## src/rtl/pcie_dllp_rx_decoder_pkg.sv

```systemverilog
// rtl/pcie_dllp_rx_decoder_pkg.sv - DLLP layouts, type codes and FC-init states for the RX DLLP decoder
package pcie_dllp_rx_decoder_pkg;

   localparam int SEQ_BITS = 12;

   localparam logic [15:0] DLLP_CRC_POLY = 16'h100B;
   localparam logic [15:0] DLLP_CRC_SEED = 16'hFFFF;

   localparam logic [7:0] DLLP_ACK = 8'h00;
   localparam logic [7:0] DLLP_NAK = 8'h10;

   // FC DLLPs: type[7:6] selects the kind, type[5:4] the credit type, type[3] is zero, type[2:0] the VC
   localparam logic [1:0] FC_KIND_INIT1  = 2'b01;
   localparam logic [1:0] FC_KIND_INIT2  = 2'b11;
   localparam logic [1:0] FC_KIND_UPDATE = 2'b10;

   localparam logic [1:0] FC_P   = 2'd0;
   localparam logic [1:0] FC_NP  = 2'd1;
   localparam logic [1:0] FC_CPL = 2'd2;

   typedef enum logic [1:0] {
      FC_INIT1 = 2'd0,
      FC_INIT2 = 2'd1,
      FC_DONE  = 2'd2
   } fc_state_t;

   typedef struct packed {
      logic [15:0] crc;
      logic [7:0]  acknak_seq_num_l;
      logic [3:0]  rsvd2;
      logic [3:0]  acknak_seq_num_h;
      logic [7:0]  rsvd1;
      logic [7:0]  dllp_type;
   } dllp_ACKNAK_packet_t;

   typedef struct packed {
      logic [15:0] crc;
      logic [7:0]  data_fc_l;
      logic [1:0]  hdr_fc_l;
      logic [1:0]  data_scale;
      logic [3:0]  data_fc_h;
      logic [1:0]  hdr_scale;
      logic [5:0]  hdr_fc_h;
      logic [7:0]  dllp_type;
   } dllp_FC_packet_t;

endpackage

```

## src/rtl/pcie_dllp_rx_decoder_crc.sv

```systemverilog
// rtl/pcie_dllp_rx_decoder_crc.sv - combinational DLLP CRC16 over bytes 0..3, returned in wire layout
module pcie_dllp_rx_decoder_crc
   import pcie_dllp_rx_decoder_pkg::*;
(
   input  logic [31:0] data,
   output logic [15:0] crc_field
);

   logic [15:0] lfsr;
   logic [15:0] crc_inv;
   logic        fb;

   // Bytes are consumed bit 0 first; the complemented remainder goes out with each byte bit-reversed.
   always_comb begin
      lfsr      = DLLP_CRC_SEED;
      fb        = 1'b0;
      crc_field = '0;
      for (int i = 0; i < 32; i++) begin
         fb   = lfsr[15] ^ data[i];
         lfsr = {lfsr[14:0], 1'b0};
         if (fb) begin
            lfsr = lfsr ^ DLLP_CRC_POLY;
         end
      end
      crc_inv = ~lfsr;
      for (int j = 0; j < 8; j++) begin
         crc_field[j]     = crc_inv[15 - j];
         crc_field[8 + j] = crc_inv[7 - j];
      end
   end

endmodule

```

## src/rtl/pcie_dllp_rx_decoder.sv

```systemverilog
// rtl/pcie_dllp_rx_decoder.sv - RX DLLP consumer: CRC check, Ack/Nak tracking, VC0 FC-init and credit limits
module pcie_dllp_rx_decoder
   import pcie_dllp_rx_decoder_pkg::*;
#(
   parameter logic [2:0] VC_ID = 3'd0
)(
   input  logic                clk,
   input  logic                rst,
   input  logic                dl_up_i,
   input  logic                dllp_valid_i,
   input  logic [47:0]         dllp_i,
   input  logic [SEQ_BITS-1:0] next_tx_seq_i,
   output logic [SEQ_BITS-1:0] ackd_seq_o,
   output logic                ack_upd_o,
   output logic                replay_req_o,
   output logic                crc_err_o,
   output logic                proto_err_o,
   output logic [7:0]          p_hdr_cl_o,
   output logic [7:0]          np_hdr_cl_o,
   output logic [7:0]          cpl_hdr_cl_o,
   output logic [11:0]         p_data_cl_o,
   output logic [11:0]         np_data_cl_o,
   output logic [11:0]         cpl_data_cl_o,
   output logic [1:0]          p_inf_o,
   output logic [1:0]          np_inf_o,
   output logic [1:0]          cpl_inf_o,
   output logic                fc_init1_done_o,
   output logic                fc_init_done_o
);

   localparam logic [SEQ_BITS-1:0] SEQ_ONE = {{(SEQ_BITS-1){1'b0}}, 1'b1};

   logic        s1_valid;
   logic [47:0] s1_dllp;

   always_ff @(posedge clk or posedge rst) begin
      if (rst) begin
         s1_valid <= 1'b0;
         s1_dllp  <= '0;
      end else if (!dl_up_i) begin
         s1_valid <= 1'b0;
         s1_dllp  <= '0;
      end else begin
         s1_valid <= dllp_valid_i;
         s1_dllp  <= dllp_i;
      end
   end

   logic [15:0] crc_calc;

   pcie_dllp_rx_decoder_crc u_crc (
      .data      (s1_dllp[31:0]),
      .crc_field (crc_calc)
   );

   dllp_ACKNAK_packet_t acknak;
   dllp_FC_packet_t     fcp;
   logic                crc_ok;
   logic                good;
   logic [7:0]          dtype;

   assign acknak = dllp_ACKNAK_packet_t'(s1_dllp);
   assign fcp    = dllp_FC_packet_t'(s1_dllp);
   assign crc_ok = (crc_calc == s1_dllp[47:32]);
   assign good   = s1_valid && crc_ok;
   assign dtype  = s1_dllp[7:0];

   logic unused_fields;
   assign unused_fields = ^{acknak.rsvd1, acknak.rsvd2, acknak.crc,
                            fcp.hdr_scale, fcp.data_scale, fcp.crc};

   // Ack/Nak: sequence must lie behind NEXT_TRANSMIT_SEQ, and only forward steps move AckD_SEQ
   logic [SEQ_BITS-1:0] seq;
   logic [SEQ_BITS-1:0] seq_win;
   logic [SEQ_BITS-1:0] seq_adv;
   logic [SEQ_BITS-1:0] ackd_q;
   logic                is_acknak;
   logic                is_nak;
   logic                seq_ok;
   logic                do_adv;

   assign seq       = {acknak.acknak_seq_num_h, acknak.acknak_seq_num_l};
   assign seq_win   = (next_tx_seq_i - SEQ_ONE) - seq;
   assign seq_adv   = seq - ackd_q;
   assign is_nak    = (dtype == DLLP_NAK);
   assign is_acknak = good && ((dtype == DLLP_ACK) || is_nak);
   assign seq_ok    = !seq_win[SEQ_BITS-1];
   assign do_adv    = is_acknak && seq_ok && (seq_adv != '0) && !seq_adv[SEQ_BITS-1];

   logic ack_upd_q, replay_q, crc_err_q, proto_err_q;

   always_ff @(posedge clk or posedge rst) begin
      if (rst) begin
         ackd_q      <= '1;
         ack_upd_q   <= 1'b0;
         replay_q    <= 1'b0;
         crc_err_q   <= 1'b0;
         proto_err_q <= 1'b0;
      end else if (!dl_up_i) begin
         ackd_q      <= '1;
         ack_upd_q   <= 1'b0;
         replay_q    <= 1'b0;
         crc_err_q   <= 1'b0;
         proto_err_q <= 1'b0;
      end else begin
         if (do_adv) begin
            ackd_q <= seq;
         end
         ack_upd_q   <= do_adv;
         replay_q    <= is_acknak && seq_ok && is_nak;
         crc_err_q   <= s1_valid && !crc_ok;
         proto_err_q <= is_acknak && !seq_ok;
      end
   end

   // FC DLLP decode for the configured VC only
   logic [1:0] fc_kind;
   logic [1:0] fc_idx;
   logic       fc_ok;
   logic [7:0] fc_hdr;
   logic [11:0] fc_data;

   assign fc_kind = dtype[7:6];
   assign fc_idx  = dtype[5:4];
   assign fc_ok   = good && (fc_kind != 2'b00) && (fc_idx != 2'b11) &&
                    !dtype[3] && (dtype[2:0] == VC_ID);
   assign fc_hdr  = {fcp.hdr_fc_h, fcp.hdr_fc_l};
   assign fc_data = {fcp.data_fc_h, fcp.data_fc_l};

   fc_state_t  state_q, state_d;
   logic [2:0] rec_q, rec_d;
   logic       rec_we;
   logic       upd_we;

   always_comb begin
      state_d = state_q;
      rec_d   = rec_q;
      rec_we  = 1'b0;
      upd_we  = 1'b0;
      case (state_q)
         FC_INIT1: begin
            if (fc_ok && (fc_kind == FC_KIND_INIT1 || fc_kind == FC_KIND_INIT2)) begin
               rec_we = 1'b1;
               rec_d  = rec_q | (3'b001 << fc_idx);
               if (&rec_d) begin
                  state_d = FC_INIT2;
               end
            end
         end
         FC_INIT2: begin
            if (fc_ok && (fc_kind == FC_KIND_INIT2 || fc_kind == FC_KIND_UPDATE)) begin
               state_d = FC_DONE;
            end
         end
         FC_DONE: begin
            upd_we = fc_ok && (fc_kind == FC_KIND_UPDATE);
         end
         default: state_d = FC_INIT1;
      endcase
   end

   logic [7:0]  hdr_cl_q  [0:2];
   logic [11:0] data_cl_q [0:2];
   logic [1:0]  inf_q     [0:2];

   always_ff @(posedge clk or posedge rst) begin
      if (rst) begin
         state_q <= FC_INIT1;
         rec_q   <= '0;
         for (int i = 0; i < 3; i++) begin
            hdr_cl_q[i]  <= '0;
            data_cl_q[i] <= '0;
            inf_q[i]     <= '0;
         end
      end else if (!dl_up_i) begin
         state_q <= FC_INIT1;
         rec_q   <= '0;
         for (int i = 0; i < 3; i++) begin
            hdr_cl_q[i]  <= '0;
            data_cl_q[i] <= '0;
            inf_q[i]     <= '0;
         end
      end else begin
         state_q <= state_d;
         rec_q   <= rec_d;
         if (rec_we) begin
            hdr_cl_q[fc_idx]  <= fc_hdr;
            data_cl_q[fc_idx] <= fc_data;
            inf_q[fc_idx]     <= {fc_hdr == 8'd0, fc_data == 12'd0};
         end
         if (upd_we) begin
            if (!inf_q[fc_idx][1]) begin
               hdr_cl_q[fc_idx] <= fc_hdr;
            end
            if (!inf_q[fc_idx][0]) begin
               data_cl_q[fc_idx] <= fc_data;
            end
         end
      end
   end

   assign ackd_seq_o      = ackd_q;
   assign ack_upd_o       = ack_upd_q;
   assign replay_req_o    = replay_q;
   assign crc_err_o       = crc_err_q;
   assign proto_err_o     = proto_err_q;
   assign p_hdr_cl_o      = hdr_cl_q[FC_P];
   assign np_hdr_cl_o     = hdr_cl_q[FC_NP];
   assign cpl_hdr_cl_o    = hdr_cl_q[FC_CPL];
   assign p_data_cl_o     = data_cl_q[FC_P];
   assign np_data_cl_o    = data_cl_q[FC_NP];
   assign cpl_data_cl_o   = data_cl_q[FC_CPL];
   assign p_inf_o         = inf_q[FC_P];
   assign np_inf_o        = inf_q[FC_NP];
   assign cpl_inf_o       = inf_q[FC_CPL];
   assign fc_init1_done_o = (state_q != FC_INIT1);
   assign fc_init_done_o  = (state_q == FC_DONE);

endmodule

```

## config.mk

```make
export PLATFORM = ihp-sg13g2
export DESIGN_NAME = pcie_dllp_rx_decoder
export DESIGN_NICKNAME = d
export VERILOG_FILES = /design/src/rtl/pcie_dllp_rx_decoder_pkg.sv /design/src/rtl/pcie_dllp_rx_decoder_crc.sv /design/src/rtl/pcie_dllp_rx_decoder.sv
export SDC_FILE = /design/constraint.sdc
export NUM_CORES = 1
export LEC_CHECK = 0
export BUFFER_PORTS_ARGS = -buffer_cell sg13g2_buf_2
export CAP_MARGIN = 30
export CORE_MARGIN = 24
export CORE_UTILIZATION = 50
export DETAILED_ROUTE_END_ITERATION = 6
export PLACE_DENSITY = 0.7
export RECOVER_POWER = 100
export SYNTH_ARGS = -nofsm -noshare
export SYNTH_HDL_FRONTEND = slang
export SYNTH_HIERARCHICAL = 1
export SYNTH_SLANG_ARGS = --single-unit
```

## constraint.sdc

```tcl
create_clock -name clk -period 3.5 [get_ports clk]
set_input_delay 0.175 -clock clk [delete_from_list [all_inputs] [get_ports clk]]
set_output_delay 0.175 -clock clk [all_outputs]
set_load 0.005 [all_outputs]
```

* Yosys cells after proc, flatten, opt, wreduce, memory -nomap -nowiden
Index checks and enable logic that the tools add are counted.
Operators by class: shifts and indexed selects 1, multiply operators 0, multiplexer cells 77, div/mod/pow operators 0, equality and inequality tests 16, reductions and logical operators 34, $add $sub $neg 3, order comparisons 2, bitwise gates (word level) 65
Operators by type and width (number):
- 13-bit two-way mux | 32
- 36-bit two-way mux | 5
- 4-bit inverter | 31
- 24-bit two-way mux | 5
- 36-bit bitwise mux | 2
- 24-bit bitwise mux | 2
- 48-bit two-way mux | 1
- 12-bit two-way mux | 3
- 1-bit bitwise XOR | 28
- 12-bit demux with 2-bit select | 1
- 12-bit subtractor | 2
- 8-bit demux with 2-bit select | 1
- 16-bit == test | 1
- 1-bit logical AND | 16
- 8-bit logical NOT | 2
- 16-bit inverter | 1
- 2-bit two-way mux | 7
- 12-bit logical NOT | 1
- 6-bit two-way mux | 2
- 12-bit nonzero test | 1
- 12-bit by 1-bit subtractor with 12-bit output (second input constant) | 1
- 3-bit two-way mux | 3
- 3-bit != test (second input constant) | 3
- 8-bit by 5-bit == test with 1-bit output (second input constant) | 1
- other kinds (24) | 46
Word-level totals: bits in latches 0, ROM bits 0, memory bits (writable) 0, word-level logic and storage cells 216, bits in registers 136, memories kept 0, output and inout port bits 84

* Longest topological paths before layout
Gate-level depths: netlist of the first run.
depth in word-level cells 79, gate-level depth with buffers 17, gate-level depth less buffers 16

* By module
The synthesis of the first run kept the hierarchy.
Modules (own cells, without submodules):
- pcie_dllp_rx_decoder | area each 11958.3 um2, seq. area each 6662.5 um2, cells an instance 644, instances 1
- pcie_dllp_rx_decoder_crc | area each 1689.2 um2, seq. area each 0.0 um2, cells an instance 117, instances 1

* Worst setup path before layout of the first run
No wires, ideal clock.
path kind flip-flop to flip-flop, from reg s1_dllp[2], in the netlist acknak[2], to reg ackd_q[4], in the netlist ackd_seq_o[4], cell stages (with the launch flop) 17, buffers on the path 1, clock period less this slack 3.027 ns, path slack 0.473 ns, arrival 2.905 ns, required time 3.378 ns, cell sequence dfrbpq_1 > xnor2_1 > xnor2_1 > xnor2_1 > xor2_1 > xnor2_1 > xnor2_1 > xnor2_1 > xnor2_1 > xor2_1 > nor4_1 > nand4_1 > nor2_2 > nand3b_1 > nor4_2 > buf_8 > mux2_1
On the way: word-level cells in the longest chain between the ends 42, elaborated cells on any way between the ends 86, those cells by class eq/ne: 3; mux: 30; bitwise: 46; reduce/logical: 7
RTL lines:
- from (decl) | line pcie_dllp_rx_decoder.sv:34 | logic [47:0] s1_dllp;
- from (signal assigned) | line pcie_dllp_rx_decoder.sv:45 | s1_dllp <= dllp_i;
- 1-bit bitwise XOR (*) | line pcie_dllp_rx_decoder_crc.sv:19 | fb = lfsr[15] ^ data[i];
- 13-bit two-way mux (*) | line pcie_dllp_rx_decoder_crc.sv:21 | if (fb) begin
- 4-bit inverter (no line)
- 13-bit two-way mux (2 in a row) | line pcie_dllp_rx_decoder_crc.sv:21
- 4-bit inverter (no line)
- 13-bit two-way mux | line pcie_dllp_rx_decoder_crc.sv:21
- 13-bit two-way mux (*) | line pcie_dllp_rx_decoder_crc.sv:21
- 13-bit two-way mux (3 in a row) | line pcie_dllp_rx_decoder_crc.sv:21
- [22 not listed]
- 13-bit two-way mux (*) | line pcie_dllp_rx_decoder_crc.sv:21
- 16-bit inverter (*) | line pcie_dllp_rx_decoder_crc.sv:25 | crc_inv = ~lfsr;
- net crc_calc[2] | line pcie_dllp_rx_decoder.sv:49 | logic [15:0] crc_calc;
- 16-bit == test (*) | line pcie_dllp_rx_decoder.sv:64 | assign crc_ok = (crc_calc == s1_dllp[47:32]);
- 1-bit logical AND (*) | line pcie_dllp_rx_decoder.sv:65 | assign good = s1_valid && crc_ok;
- 1-bit logical AND (*) | line pcie_dllp_rx_decoder.sv:86 | assign is_acknak = good && ((dtype == DLLP_ACK) || is_nak);
- 1-bit logical AND (*) (3 in a row) | line pcie_dllp_rx_decoder.sv:88 | assign do_adv = is_acknak && seq_ok && (seq_adv != '0) && !seq_adv[SEQ_BITS-1];
- 2-bit by 1-bit != test with 1-bit output (no line) (*)
- to (signal assigned) | line pcie_dllp_rx_decoder.sv:107 | ackd_q <= seq;
- to (decl) | line pcie_dllp_rx_decoder.sv:76 | logic [SEQ_BITS-1:0] ackd_q;
Mark *: on every way through the listed nets, which the timed path passes. The rest lies on a longest branch. A chain may end at the register's enable or synchronous reset.

* Final worst setup path of the first run
from reg s1_dllp[2], in the netlist acknak[2], to reg hdr_cl_q, in the netlist np_hdr_cl_o[6]
On the way: word-level cells in the longest chain between the ends 50, elaborated cells on any way between the ends 94, those cells by class eq/ne: 1; mux: 39; bitwise: 46; reduce/logical: 8
RTL lines:
- 1-bit bitwise XOR (*) | line pcie_dllp_rx_decoder_crc.sv:19
- 13-bit two-way mux (*) | line pcie_dllp_rx_decoder_crc.sv:21
- 4-bit inverter (no line)
- 13-bit two-way mux (2 in a row) | line pcie_dllp_rx_decoder_crc.sv:21
- 4-bit inverter (no line)
- 13-bit two-way mux | line pcie_dllp_rx_decoder_crc.sv:21
- 13-bit two-way mux (*) | line pcie_dllp_rx_decoder_crc.sv:21
- 13-bit two-way mux (3 in a row) | line pcie_dllp_rx_decoder_crc.sv:21
- [24 not listed]
- net crc_calc[2] | line pcie_dllp_rx_decoder.sv:49
- [7 not listed]
- 1-bit two-way mux | line pcie_dllp_rx_decoder.sv:142 | if (fc_ok && (fc_kind == FC_KIND_INIT1 || fc_kind == FC_KIND_INIT2)) begin
- 1-bit two-way mux | line pcie_dllp_rx_decoder.sv:140 | case (state_q)
- 24-bit two-way mux | line pcie_dllp_rx_decoder.sv:186 | if (rec_we) begin
- 24-bit two-way mux | line pcie_dllp_rx_decoder.sv:175 | end else if (!dl_up_i) begin
- 24-bit bitwise mux | line pcie_dllp_rx_decoder.sv:193 | hdr_cl_q[fc_idx] <= fc_hdr;
- 24-bit two-way mux | line pcie_dllp_rx_decoder.sv:192 | if (!inf_q[fc_idx][1]) begin
- 24-bit two-way mux (*) | line pcie_dllp_rx_decoder.sv:191 | if (upd_we) begin
- 24-bit two-way mux (*) | line pcie_dllp_rx_decoder.sv:175
- to (signal, indexed assignment) | line pcie_dllp_rx_decoder.sv:187 | hdr_cl_q[fc_idx] <= fc_hdr;
- to (signal, indexed assignment) | line pcie_dllp_rx_decoder.sv:193
- to (decl) | line pcie_dllp_rx_decoder.sv:162 | logic [7:0] hdr_cl_q [0:2];
Mark *: on every way through the listed nets, which the timed path passes. The rest lies on a longest branch. The select of a mux whose other input is x is not followed.

==> impl_results.md, run 1 <==
* Post-DRT Antenna Nets at 0
* DR DRC count at 0
* Drt via density at around 5.8
* Area of the multi-input gates at 0.00629 sq mm
* Grt peak-use layer: Metal2
* RSZ-0062 raised after global routing: false
* CP delay by family, top: XOR/XNOR gates
* Pre-CTS WS at 114 ps
* Htree depth at 5
* Area after DPL at about 0.015 sq mm
* Metal3 Use GR at 14.4%
* Crit path from: acknak[2]
* Final wirelength at 30600 microns
* First-pass GRT wire length at 46200 microns
* # port buffers at between 100 and 150
* Share of cells above drive strength 1 at around an eighth
* Max-fanout violation count at 1
* Post-synth top area share at between 40% and 50%
* Max Slew Vio Count at 0
* Design Area, Final at 0.0174 sq mm
* RePlAce Congestion at 0.549
* Post-synthesis simple-gate area fraction at a little under a fifth
* Dominant cells by area after synthesis: dfrbpq_1, xnor2_1, mux2_1
* Reg area at 0.00666 sq mm
* Worst-margin pin slew at roughly 420 ps
* CP Class: reg -> reg
* Synth Flop Type: dfrbpq_1
* Mux contribution to synthesized area at 7.05%
* Die Height at roughly 210 microns
* Vias in the first global route at between 6000 and 7000
* Root Driver: buf_8
* YS warnings at 4
* Metal4 usage at less than 1%
* Mapped cell area at about 0.014 sq mm
* Fin Setup TNS at 0 ps
* Power after layout at 5.42 mW
* Fin crit share at 93.2%
* Critical path data arrival time at ~3500 ps
* Most frequent CP cell: xnor2_1
* Final min period at 3260 ps
* CP cell instances: xnor2_1 -> xnor2_1 -> xnor2_1 -> xor2_1 -> xnor2_1 -> xnor2_1 -> xnor2_1 -> xnor2_1 -> xor2_1 -> nor4_1 -> nand4_1 -> buf_4 -> nor4_2 -> and2_1 -> buf_1 -> buf_8 -> nand3_1 -> a21oi_1
* DR iter-0 viols at around 370
* Final Skew at roughly 5.6 ps
* DR vias at about 6200
* Die width at approximately 210 microns
* Die area at between 0.04 and 0.05 sq mm
* Final hold vios at 0
* Top post-synthesis cells by count: dfrbpq_1, xnor2_1, and2_1
* Metal2 WL at around 16000 microns
* F_max at a little over 300 MHz
* DR WL Metal3 at about 13000 microns
* Area growth from synthesis to layout at 27.1%
* Overflow after GRT at 0
* Total global-route track usage at under 10%
* Well Taps at 0
* Crit-path max cell delay at 250 ps
* Filler instances at 1349
* Initial antenna violation count at 0
* Biggest area consumer among synthesized cells: dfrbpq_1
* Cell with the most instances after synthesis: dfrbpq_1
* Antenna cells at 0
* Syn_nets at around 830
* Worst Hold Class: in -> async
* Synth cell types at 34
* Worst EP required at ~3700 ps
* Row count at 43
* Clk Latency, worst-skew pair at roughly 370 ps
* Slew headroom at between 80% and 90%
* Largest net degree at the start of global routing at 17
* Sequential share of the synthesized area at roughly half
* Leak at 711 nW
* Compound-Gate Fraction of Synth Area at 5.58%
* Reg-to-reg startpoint: acknak[2]
* Largest family of logic cells by synthesized area: simple AND/OR/NAND/NOR gates
* Max Buffers Root-to-Sink at 3
* Initial Util at 50.9%
* Clk slew on worst S/H paths at 20 ps
* Status: complete, but fails checks
* Worst Setup Start Kind: register
* Synth Register Bits at between 100 and 150
* Setup ws final at around 240 ps
* Final setup viols at 0
* Failing checks: fanout limit
* WL per Instance at 28.8 microns
* Wire length on Metal4 at 587 microns
* Num CTS Buffers at 49
* DR pass1 iterations at 4
* Crit-path max FO at 7
* Clock Sinks at roughly 140
* Layout Nets at 1119
* Syn Area/Cell at approximately 18 sq um
* TritonCTS clock tree: built
* Max-cap violations at 0
* Post-Synthesis Cells at about 760
* Slowest stage cell, crit path: dfrbpq_1
* Core area at roughly 0.027 sq mm
* Pwr/cell area at 312 mW/mm^2
* Peak supply drop at ~7 mV
* I/O pin cnt at around 150
* HPWL after DPL at between 20000 and 25000 microns
* Crit end category: register
* CP bufs+invs at 3
* Xor/xnor cell area share of the yosys netlist at ~15%
* GR Layer Usage Metal2 at 22.6%
-- per-layer routing --
metal   part of all wire (%)  vias up
Metal5                  0.31        -
Metal2                    54     2843
Metal4                   1.9        6
Metal1                     -     3221
Metal3                    44       98
-- through the flow --
step	hold WS, ps	instances	util [%]
after CTS	65.8	1058	65.2
after global placement	288	952	56.4
final	80.7	1061	64.7
after detailed placement	289	952	56.4
after floorplan	259	761	-
after global routing	60.1	1061	64.7
-- repair_timing --
| action | in CTS | in global routing |
|---|---|---|
| resized for setup | 0 | 1 |
| endpoints found under the hold margin | 49 | 0 |
| setup endpoints to repair | 0 | 67 |
| setup buffers | 0 | 3 |
| hold buffers | 49 | 0 |
-- area by class of cell --
cell class,count,area share (%)
clock buffer,49,8.67
clock inverter,8,0.251
sequential,136,38.4
inverter,29,0.910
timing repair buffer,287,15.5
multi-input combinational,552,36.3
-- registers in the layout, summed over array words and instances, names as in the netlist, 2 cells and up --
signal	flops
state_q	2
p_inf_o	2
np_inf_o	2
cpl_inf_o	2
p_data_cl_o	12
np_data_cl_o	12
acknak	48
ackd_seq_o	12
cpl_data_cl_o	12
cpl_hdr_cl_o	8
np_hdr_cl_o	8
rec_q	3
p_hdr_cl_o	8
-- logic make-up after synthesis --
| family | after synthesis |
|---|---|
| XOR/XNOR | 140 |
| flip-flops | 136 |
| AND/OR/NAND/NOR | 283 |
| multiplexers | 53 |
| buffers and inverters | 73 |
| AO/OA/AOI/OAI | 76 |
-- worst reg2reg max path, stage by stage, from the launching register on --
cell and delay (ps):
dfrbpq_1 250, xnor2_1 220, xnor2_1 150, xnor2_1 190, xor2_1 200, xnor2_1 160, xnor2_1 150, xnor2_1 240
xnor2_1 140, xor2_1 120, nor4_1 170, nand4_1 150, buf_4 110, nor4_2 170, and2_1 220, buf_1 200
buf_8 120, nand3_1 90, a21oi_1 100
-- path summary, 6_finish.rpt --
kind / cells past startpoint / slack (ps) / end
min in group clk: 3 / 190 / cpl_data_cl_o[10]
worst min-delay path: 2 / 80 / acknak[16]
worst max-delay path: 18 / 240 / np_hdr_cl_o[6]
worst max register to register: 18 / 240 / np_hdr_cl_o[6]
max in group asynchronous: 6 / 2460 / ackd_seq_o[10]
worst min register to register: 2 / 290 / np_hdr_cl_o[2]
-- layout by cell type (no fill, tap or decap), types with 5 or more instances in the layout --
cell type / Yosys / layout
and3_1: 5 / 5
a221oi_1: 7 / 7
buf_2: 7 / 64
inv_1: 29 / 37
nand2b_1: 16 / 16
nand3_1: 31 / 31
a21oi_1: 38 / 38
nand4_1: 5 / 5
nor2b_1: 13 / 13
nand2_1: 38 / 40
nor2_1: 40 / 41
and2_1: 96 / 96
mux2_1: 53 / 53
buf_16: 1 / 16
a22oi_1: 10 / 10
buf_8: 8 / 35
o21ai_1: 17 / 17
dfrbpq_1: 136 / 136
xnor2_1: 98 / 98
nor3_1: 6 / 6
xor2_1: 42 / 42
buf_1: 25 / 170
dlygate4sd3_1: 0 / 49
nor4_1: 14 / 14
-- power breakdown --
part           switching [mW]  total [mW]  internal, mW
Combinational           0.660        1.35         0.686
Clock                   0.557        1.92          1.36
Sequential             0.0230        2.16          2.13
Total                    1.24        5.42          4.18
Note: power is estimated with default switching activity, not from simulation.
==> run 2, diff against run 1 <==
--- a/config.mk
+++ b/config.mk
@@ -5,12 +5,13 @@
 export SDC_FILE = /design/constraint.sdc
 export NUM_CORES = 1
 export LEC_CHECK = 0
+export ABC_AREA = 1
 export BUFFER_PORTS_ARGS = -buffer_cell sg13g2_buf_2
 export CAP_MARGIN = 30
 export CORE_MARGIN = 24
 export CORE_UTILIZATION = 50
 export DETAILED_ROUTE_END_ITERATION = 6
-export PLACE_DENSITY = 0.7
+export PLACE_DENSITY = 0.69
 export RECOVER_POWER = 100
 export SYNTH_ARGS = -nofsm -noshare
 export SYNTH_HDL_FRONTEND = slang
==> run 2 against run 1 <==
Effect of this change: the flow still finishes with violations (fanout limit); register-to-register slack lost 40 ps; sequential power barely moved; routed wire length rose by 12%; first-iteration DRC count is 11% higher; final cell count grew 29%; core utilization up 1.4 points; clock skew increased by 6.5 ps; clock power is essentially flat; synthesized cell count rose by 35%; sequential share of layout area shrank 3.0 points.
==> impl_results.md, run 2 <==
* Leak at 727 nW (+2.2%)
* Crit-path max FO at 8 (+1)
* Sequential share of the synthesized area at 45.2% (-3.6 points)
* Slew headroom at 85.5% (+2.4 points)
* Fin crit share at 94.4% (+1.2 points)
* Crit-path max cell delay at 220 ps (-30 ps)
* Final wirelength at 34200 microns (+12%)
* Commonest non-fill, non-tap cells in the layout: nand2_1, buf_1, inv_1, dfrbpq_1, nand3_1
* Syn_nets at 1094 (+33%)
* Worst EP required at 3740 ps (about the same)
* Slowest stage cell, crit path: dfrbpq_2
* Final min period at 3300 ps (+40.3 ps)
* Layout Nets at 1429 (+28%)
* Max-fanout violation count at 1 (unchanged)
* HPWL after DPL at 25400 microns (+9.6%)
* Synth Register Bits at 136 (unchanged)
* Share of cells above drive strength 1 at 13.1% (+1.2 points)
* Syn Area/Cell at 14.3 sq um (-20%)
* Area after DPL at 0.0163 sq mm (+7.7%)
* Design Area, Final at 0.0188 sq mm (+8.5%)
* RePlAce Congestion at 0.544 (-0.95%)
* Row count at 44 (+2.3%)
* Commonest non-fill, non-tap cell in the layout: nand2_1
* Well Taps at 0 (unchanged)
* Antenna cells at 0 (unchanged)
* Biggest area consumer among synthesized cells: dfrbpq_1
* Die Height at 220 microns (+3.0%)
* Worst Setup Start Kind: register
* Synth Flop Type: dfrbpq_1
* Pre-CTS WS at -18.3 ps (-132 ps)
* Crit end category: register
* Worst Hold Class: in -> reg
* WL per Instance at 25.0 microns (-13%)
* Htree depth at 5 (unchanged)
* CP Class: reg -> reg
* Max Buffers Root-to-Sink at 3 (unchanged)
* Die area at 0.0483 sq mm (+6.1%)
* DR DRC count at 0 (unchanged)
* DR pass1 iterations at 5 (+1)
* Largest net degree at the start of global routing at 17 (unchanged)
* F_max at 303 MHz (-1.2%)
* Die width at 220 microns (+3.0%)
* Max reg flops at 48 (unchanged)
* Initial Util at 51.7% (+0.85 points)
* Clock Sinks at 136 (unchanged)
* Max Slew Vio Count at 0 (unchanged)
* Pwr/cell area at 292 mW/mm^2 (-6.6%)
* Setup ws final at 197 ps (-40.3 ps)
* Clk slew on worst S/H paths at 20 ps (about the same)
* Power after layout at 5.49 mW (+1.4%)
* Vias in the first global route at 7452 (+15%)
* Final hold vios at 0 (unchanged)
* Initial antenna violation count at 0 (unchanged)
* Cell with the most instances after synthesis: nand2_1
* Root Driver: buf_8
* Area growth from synthesis to layout at 27.8%
* Worst-margin pin slew at 363 ps (-61.1 ps)
* Post-DRT Antenna Nets at 0 (unchanged)
* Critical path data arrival time at 3540 ps (+50 ps)
* First-pass GRT wire length at 51100 microns (+11%)
* Max-cap violations at 0 (unchanged)
* Post-synth top area share at 45.2% (-3.6 points)
* Failing checks: fanout limit
* Fin Setup TNS at 0 ps (unchanged)
* Dominant cells by area after synthesis: dfrbpq_1, nand2_1, xnor2_1
* Synth cell types at 30 (-12%)
* YS warnings at 4 (unchanged)
* Overflow after GRT at 0 (unchanged)
* Final Skew at 12.1 ps (+6.49 ps)
* Inst Count DP at 1238 (+30%)
* Clk Latency, worst-skew pair at 370 ps (about the same)
* Final setup viols at 0 (unchanged)
* DR vias at 7679 (+24%)
* Total global-route track usage at 9.28% (+0.26 points)
* Mapped cell area at 0.0147 sq mm (+8.0%)
* Final Non-Filler Cells at 1371 (+29%)
* Core area at 0.0285 sq mm (+6.2%)
* Status: complete, but fails checks
* Drt via density at 5.60 (-3.7%)
* I/O pin cnt at 148 (unchanged)
* Num CTS Buffers at 49 (unchanged)
* Filler instances at 1450 (+7.5%)
* Top post-synthesis cells by count: nand2_1, dfrbpq_1, inv_1
* Hold Worst Slack at 69.6 ps (-11.0 ps)
* Peak supply drop at 5.42 mV (-24%)
* # port buffers at 147 (unchanged)
* DR iter-0 viols at 414 (+11%)
* Post-Synthesis Cells at 1030 (+35%)
* Fin util at 66.1% (+1.4 points)
* TritonCTS clock tree: built
-- run 2: cell types whose count changed in the layout (fill, tap and decap cells not counted), moves of 37 or more --
cell / before / now
buf_1: 170 / 207
nand2_1: 40 / 270
nand3_1: 31 / 111
mux2_1: 53 / 1
and2_1: 96 / 0
inv_1: 37 / 140
-- run 2: layout make-up --
type                    instances  area [sq um]  area share (%)
clock inverters                 8          43.5           0.231
flip-flops and latches        136          6670            35.4
repair buffers                338          3150            16.7
clock buffers                  49          1500            7.99
inverters                     133           726            3.85
multi-input cells             707          6740            35.8
-- run 2: logic make-up (layout without fill, tap and decap cells) --
logic type      count (synthesis)  in the layout  share of synthesized area [%]
compound gates                 89             89                           5.71
mux                             1              1                          0.123
buf+inv                       187            528                           9.54
simple gates                  499            499                           27.8
flops                         136            136                           45.2
xor+xnor                      118            118                           11.6
-- run 2: timing repair --
action	CTS	global route
resized for setup	0	35
setup endpoints to repair	6	84
hold endpoints to repair	49	0
hold buffers	50	0
pin swaps	0	25
setup buffers	1	25
gates cloned	0	0
-- run 2: worst paths after layout --
| check | from | to | slack [ps] | cells past startpoint |
|---|---|---|---|---|
| worst max-delay path | acknak[0] | cpl_data_cl_o[7] | 200 | 29 |
| worst min-delay path | dl_up_i | acknak[27] | 70 | 3 |
| worst max register to register | acknak[0] | cpl_data_cl_o[7] | 200 | 29 |
| worst min register to register | s1_valid | crc_err_o | 290 | 2 |
| max in group asynchronous | rst | np_hdr_cl_o[1] | 2300 | 6 |
| min in group asynchronous | rst | ackd_seq_o[6] | 200 | 2 |
-- run 2: power breakdown --
| group | total [mW] | internal, mW | switching [mW] |
|---|---|---|---|
| Combinational | 1.41 | 0.651 | 0.757 |
| Clock | 1.93 | 1.36 | 0.572 |
| Sequential | 2.15 | 2.13 | 0.0193 |
-- run 2: per-layer routing --
| layer | global-route usage, % | routed length [microns] |
|---|---|---|
| Metal2 | 23.0 | 18000 |
| Metal3 | 14.8 | 15000 |
| Metal4 | 0.274 | 1250 |
| Metal5 | 0 | 23 |
-- run 2: worst max-delay path, delay by kind of cell (launching register included) --
kind                   cells  cell delay [ps]
XOR/XNOR                   3              360
AO/OA/AOI/OAI              1              100
AND/OR/NAND/NOR           20             1970
buffers and inverters      5              520
flip-flops                 1              220
==> run 3, diff against run 2 <==
--- a/config.mk
+++ b/config.mk
@@ -9,9 +9,9 @@
 export BUFFER_PORTS_ARGS = -buffer_cell sg13g2_buf_2
 export CAP_MARGIN = 30
 export CORE_MARGIN = 24
-export CORE_UTILIZATION = 50
+export CORE_UTILIZATION = 30
 export DETAILED_ROUTE_END_ITERATION = 6
-export PLACE_DENSITY = 0.69
+export PLACE_DENSITY = 0.44
 export RECOVER_POWER = 100
 export SYNTH_ARGS = -nofsm -noshare
 export SYNTH_HDL_FRONTEND = slang
==> run 3 against run 2 <==
Effect of this change: the flow still finishes with violations (fanout limit); combinational power barely moved; sequential power barely moved; critical path depth fell by 4; worst setup slack improved by 91 ps; highest routed layer unchanged; worst hold slack improved by 54 ps; critical path type unchanged.
==> impl_results.md, run 3 (synthesized netlist as in run 2, its figures left out) <==
* Status: complete, but fails checks
* Failing checks: fanout limit
* Worst EP required at 3740 ps (about the same)
* Hold Startpoint: dl_up_i
* Pwr/cell area at 291 mW/mm^2 (-0.32%)
* Peak supply drop at 4.70 mV (-13%)
* Max reg flops at 48 (unchanged)
* Largest net degree at the start of global routing at 17 (unchanged)
* Clk Latency, worst-skew pair at 370 ps (about the same)
* Commonest non-fill, non-tap cell in the layout: nand2_1
* # port buffers at 147 (unchanged)
* Clk slew on worst S/H paths at 20 ps (about the same)
* Max Slew Vio Count at 0 (unchanged)
* Reg-to-reg startpoint: acknak[1]
* Inst Count DP at 1267 (+2.3%)
* Clock Sinks at 136 (unchanged)
* CP Class: reg -> reg
* Max Buffers Root-to-Sink at 3 (unchanged)
* RePlAce Congestion at 0.520 (-4.4%)
* Final hold vios at 0 (unchanged)
* F_max at 311 MHz (+2.8%)
* WL per Instance at 27.5 microns (+10%)
* Flop2flop setup slack at 290 ps (+90 ps)
* Max-fanout violation count at 1 (unchanged)
* Final Non-Filler Cells at 1389 (+1.3%)
* Row count at 57 (+30%)
* Post-DRT Antenna Nets at 0 (unchanged)
* Max-cap violations at 0 (unchanged)
* Root Driver: buf_8
* Slew headroom at 86.8% (+1.3 points)
* Die area at 0.0727 sq mm (+51%)
* DR DRC count at 0 (unchanged)
* Final setup viols at 0 (unchanged)
* Fin crit share at 91.8% (-2.6 points)
* Htree depth at 5 (unchanged)
* DR pass1 iterations at 4 (-1)
* Final min period at 3210 ps (-90.6 ps)
* RR Endpoint: np_data_cl_o[10]
* Area after DPL at 0.0166 sq mm (+1.6%)
* Worst-margin pin slew at 330 ps (-32.9 ps)
* Overflow after GRT at 0 (unchanged)
* HPWL after DPL at 30500 microns (+20%)
* Final wirelength at 38200 microns (+12%)
* Share of cells above drive strength 1 at 12.9% (-0.24 points)
* Setup ws final at 287 ps (+90.6 ps)
* Initial Util at 30.9% (-21 points)
* Num CTS Buffers at 49 (unchanged)
* Final Skew at 6.77 ps (-5.35 ps)
* Worst Hold Depth at 3 (unchanged)
* DR iter-0 viols at 338 (-18%)
* Crit path from: acknak[1]
* DR vias at 7599 (-1.0%)
* Leak at 1880 nW (+160%)
* I/O pin cnt at 148 (unchanged)
* Area growth from synthesis to layout at 28.7%
* First-pass GRT wire length at 57300 microns (+12%)
* Critical path data arrival time at 3450 ps (-90 ps)
* Pre-CTS WS at 25.0 ps (+43.3 ps)
* TritonCTS clock tree: built
* Commonest non-fill, non-tap cells in the layout: nand2_1, buf_1, inv_1, dfrbpq_1, nand3_1
* Worst Hold Class: in -> reg
* Worst Setup Start Kind: register
* Antenna cells at 0 (unchanged)
* R2R cell count at 25 (-14%)
* Total global-route track usage at 6.94% (-2.3 points)
* Design Area, Final at 0.0190 sq mm (+0.71%)
* Die width at 270 microns (+23%)
* Die Height at 270 microns (+23%)
* Hold path endpoint: acknak[16]
* Initial antenna violation count at 0 (unchanged)
* Vias in the first global route at 8238 (+11%)
* Fin util at 39.8% (-26 points)
* Layout Nets at 1447 (+1.3%)
* Crit-path max FO at 8 (unchanged)
* Core area at 0.0477 sq mm (+67%)
* Well Taps at 0 (unchanged)
* Drt via density at 5.47 (-2.3%)
* Crit end category: register
==> run 3: changes by cell type in the layout (fill, tap and decap cells not counted), moves of 2 or more <==
cell     delta
buf_4       +2
nand2_1     +6
buf_1      +12
nand2_2     -6
buf_2       +4
==> run 3: area by class of cell <==
type / count / area (sq um)
Clock inverter: 8 / 43.5
Fill cell: 3124 / 28700
Inverter: 133 / 726
Clock buffer: 49 / 1500
Sequential cell: 136 / 6670
Timing Repair Buffer: 356 / 3310
Multi-Input combinational cell: 707 / 6720
==> run 3: critical path, cell delays in order, from the launching register on <==
cell,delay (ps)
dfrbpq_1,220
xnor2_1,140
xnor2_1,140
buf_8,120
xor2_1,140
nand2_1,120
nand2_2,70
xnor2_1,120
xnor2_1,140
xnor2_1,120
buf_2,120
xor2_1,130
xor2_1,100
nor4_2,130
nand4_1,140
buf_2,110
nor3_2,140
nand3_1,150
nor2_2,110
nand3_1,110
nand2_2,110
buf_8,110
nand2_1,70
buf_4,120
nand2_1,40
a21oi_1,60
==> run 3: timing repair <==
action,CTS,global route
hold buffers,49,0
hold endpoints to repair,49,0
endpoints found under the setup margin,0,84
resized for setup,0,24
setup buffers,0,16
==> run 3: per-stage QoR <==
step / hold WS [ps] / total power [mW] / TNS, ps
floorplan: 258 / 3.19 / 0
global placement: 289 / 3.52 / 0
detailed placement: 292 / 3.51 / 0
CTS: 38.8 / 5.51 / 0
global route: 126 / 5.79 / -685
finish: 124 / 5.51 / 0
==> run 3: routing by layer <==
| layer | up-vias | wire [microns] | global-route usage, % |
|---|---|---|---|
| Metal4 | 2 | 479 | 0 |
| Metal3 | 75 | 18000 | 11.8 |
| Metal5 | - | 6 | 0 |
| Metal1 | 4066 | - | - |
| Metal2 | 3456 | 19800 | 16.3 |
==> run 3: power breakdown <==
part	total [mW]	internal [mW]	switching (mW)
clock	1.95	1.36	0.586
sequential	2.15	2.13	0.0184
combinational	1.42	0.675	0.741
total	5.51	4.17	1.35
==> run 3: how the worst max path moves through the flow <==
stage / end / slack (ps) / cells past startpoint
after floorplan: p_data_cl_o[10] / 280 / 24
after global placement: p_hdr_cl_o[6] / 50 / 28
after detailed placement: p_hdr_cl_o[5] / 30 / 28
after CTS: p_hdr_cl_o[5] / 20 / 28
after global routing: np_data_cl_o[5] / -50 / 28
final: np_data_cl_o[10] / 290 / 25
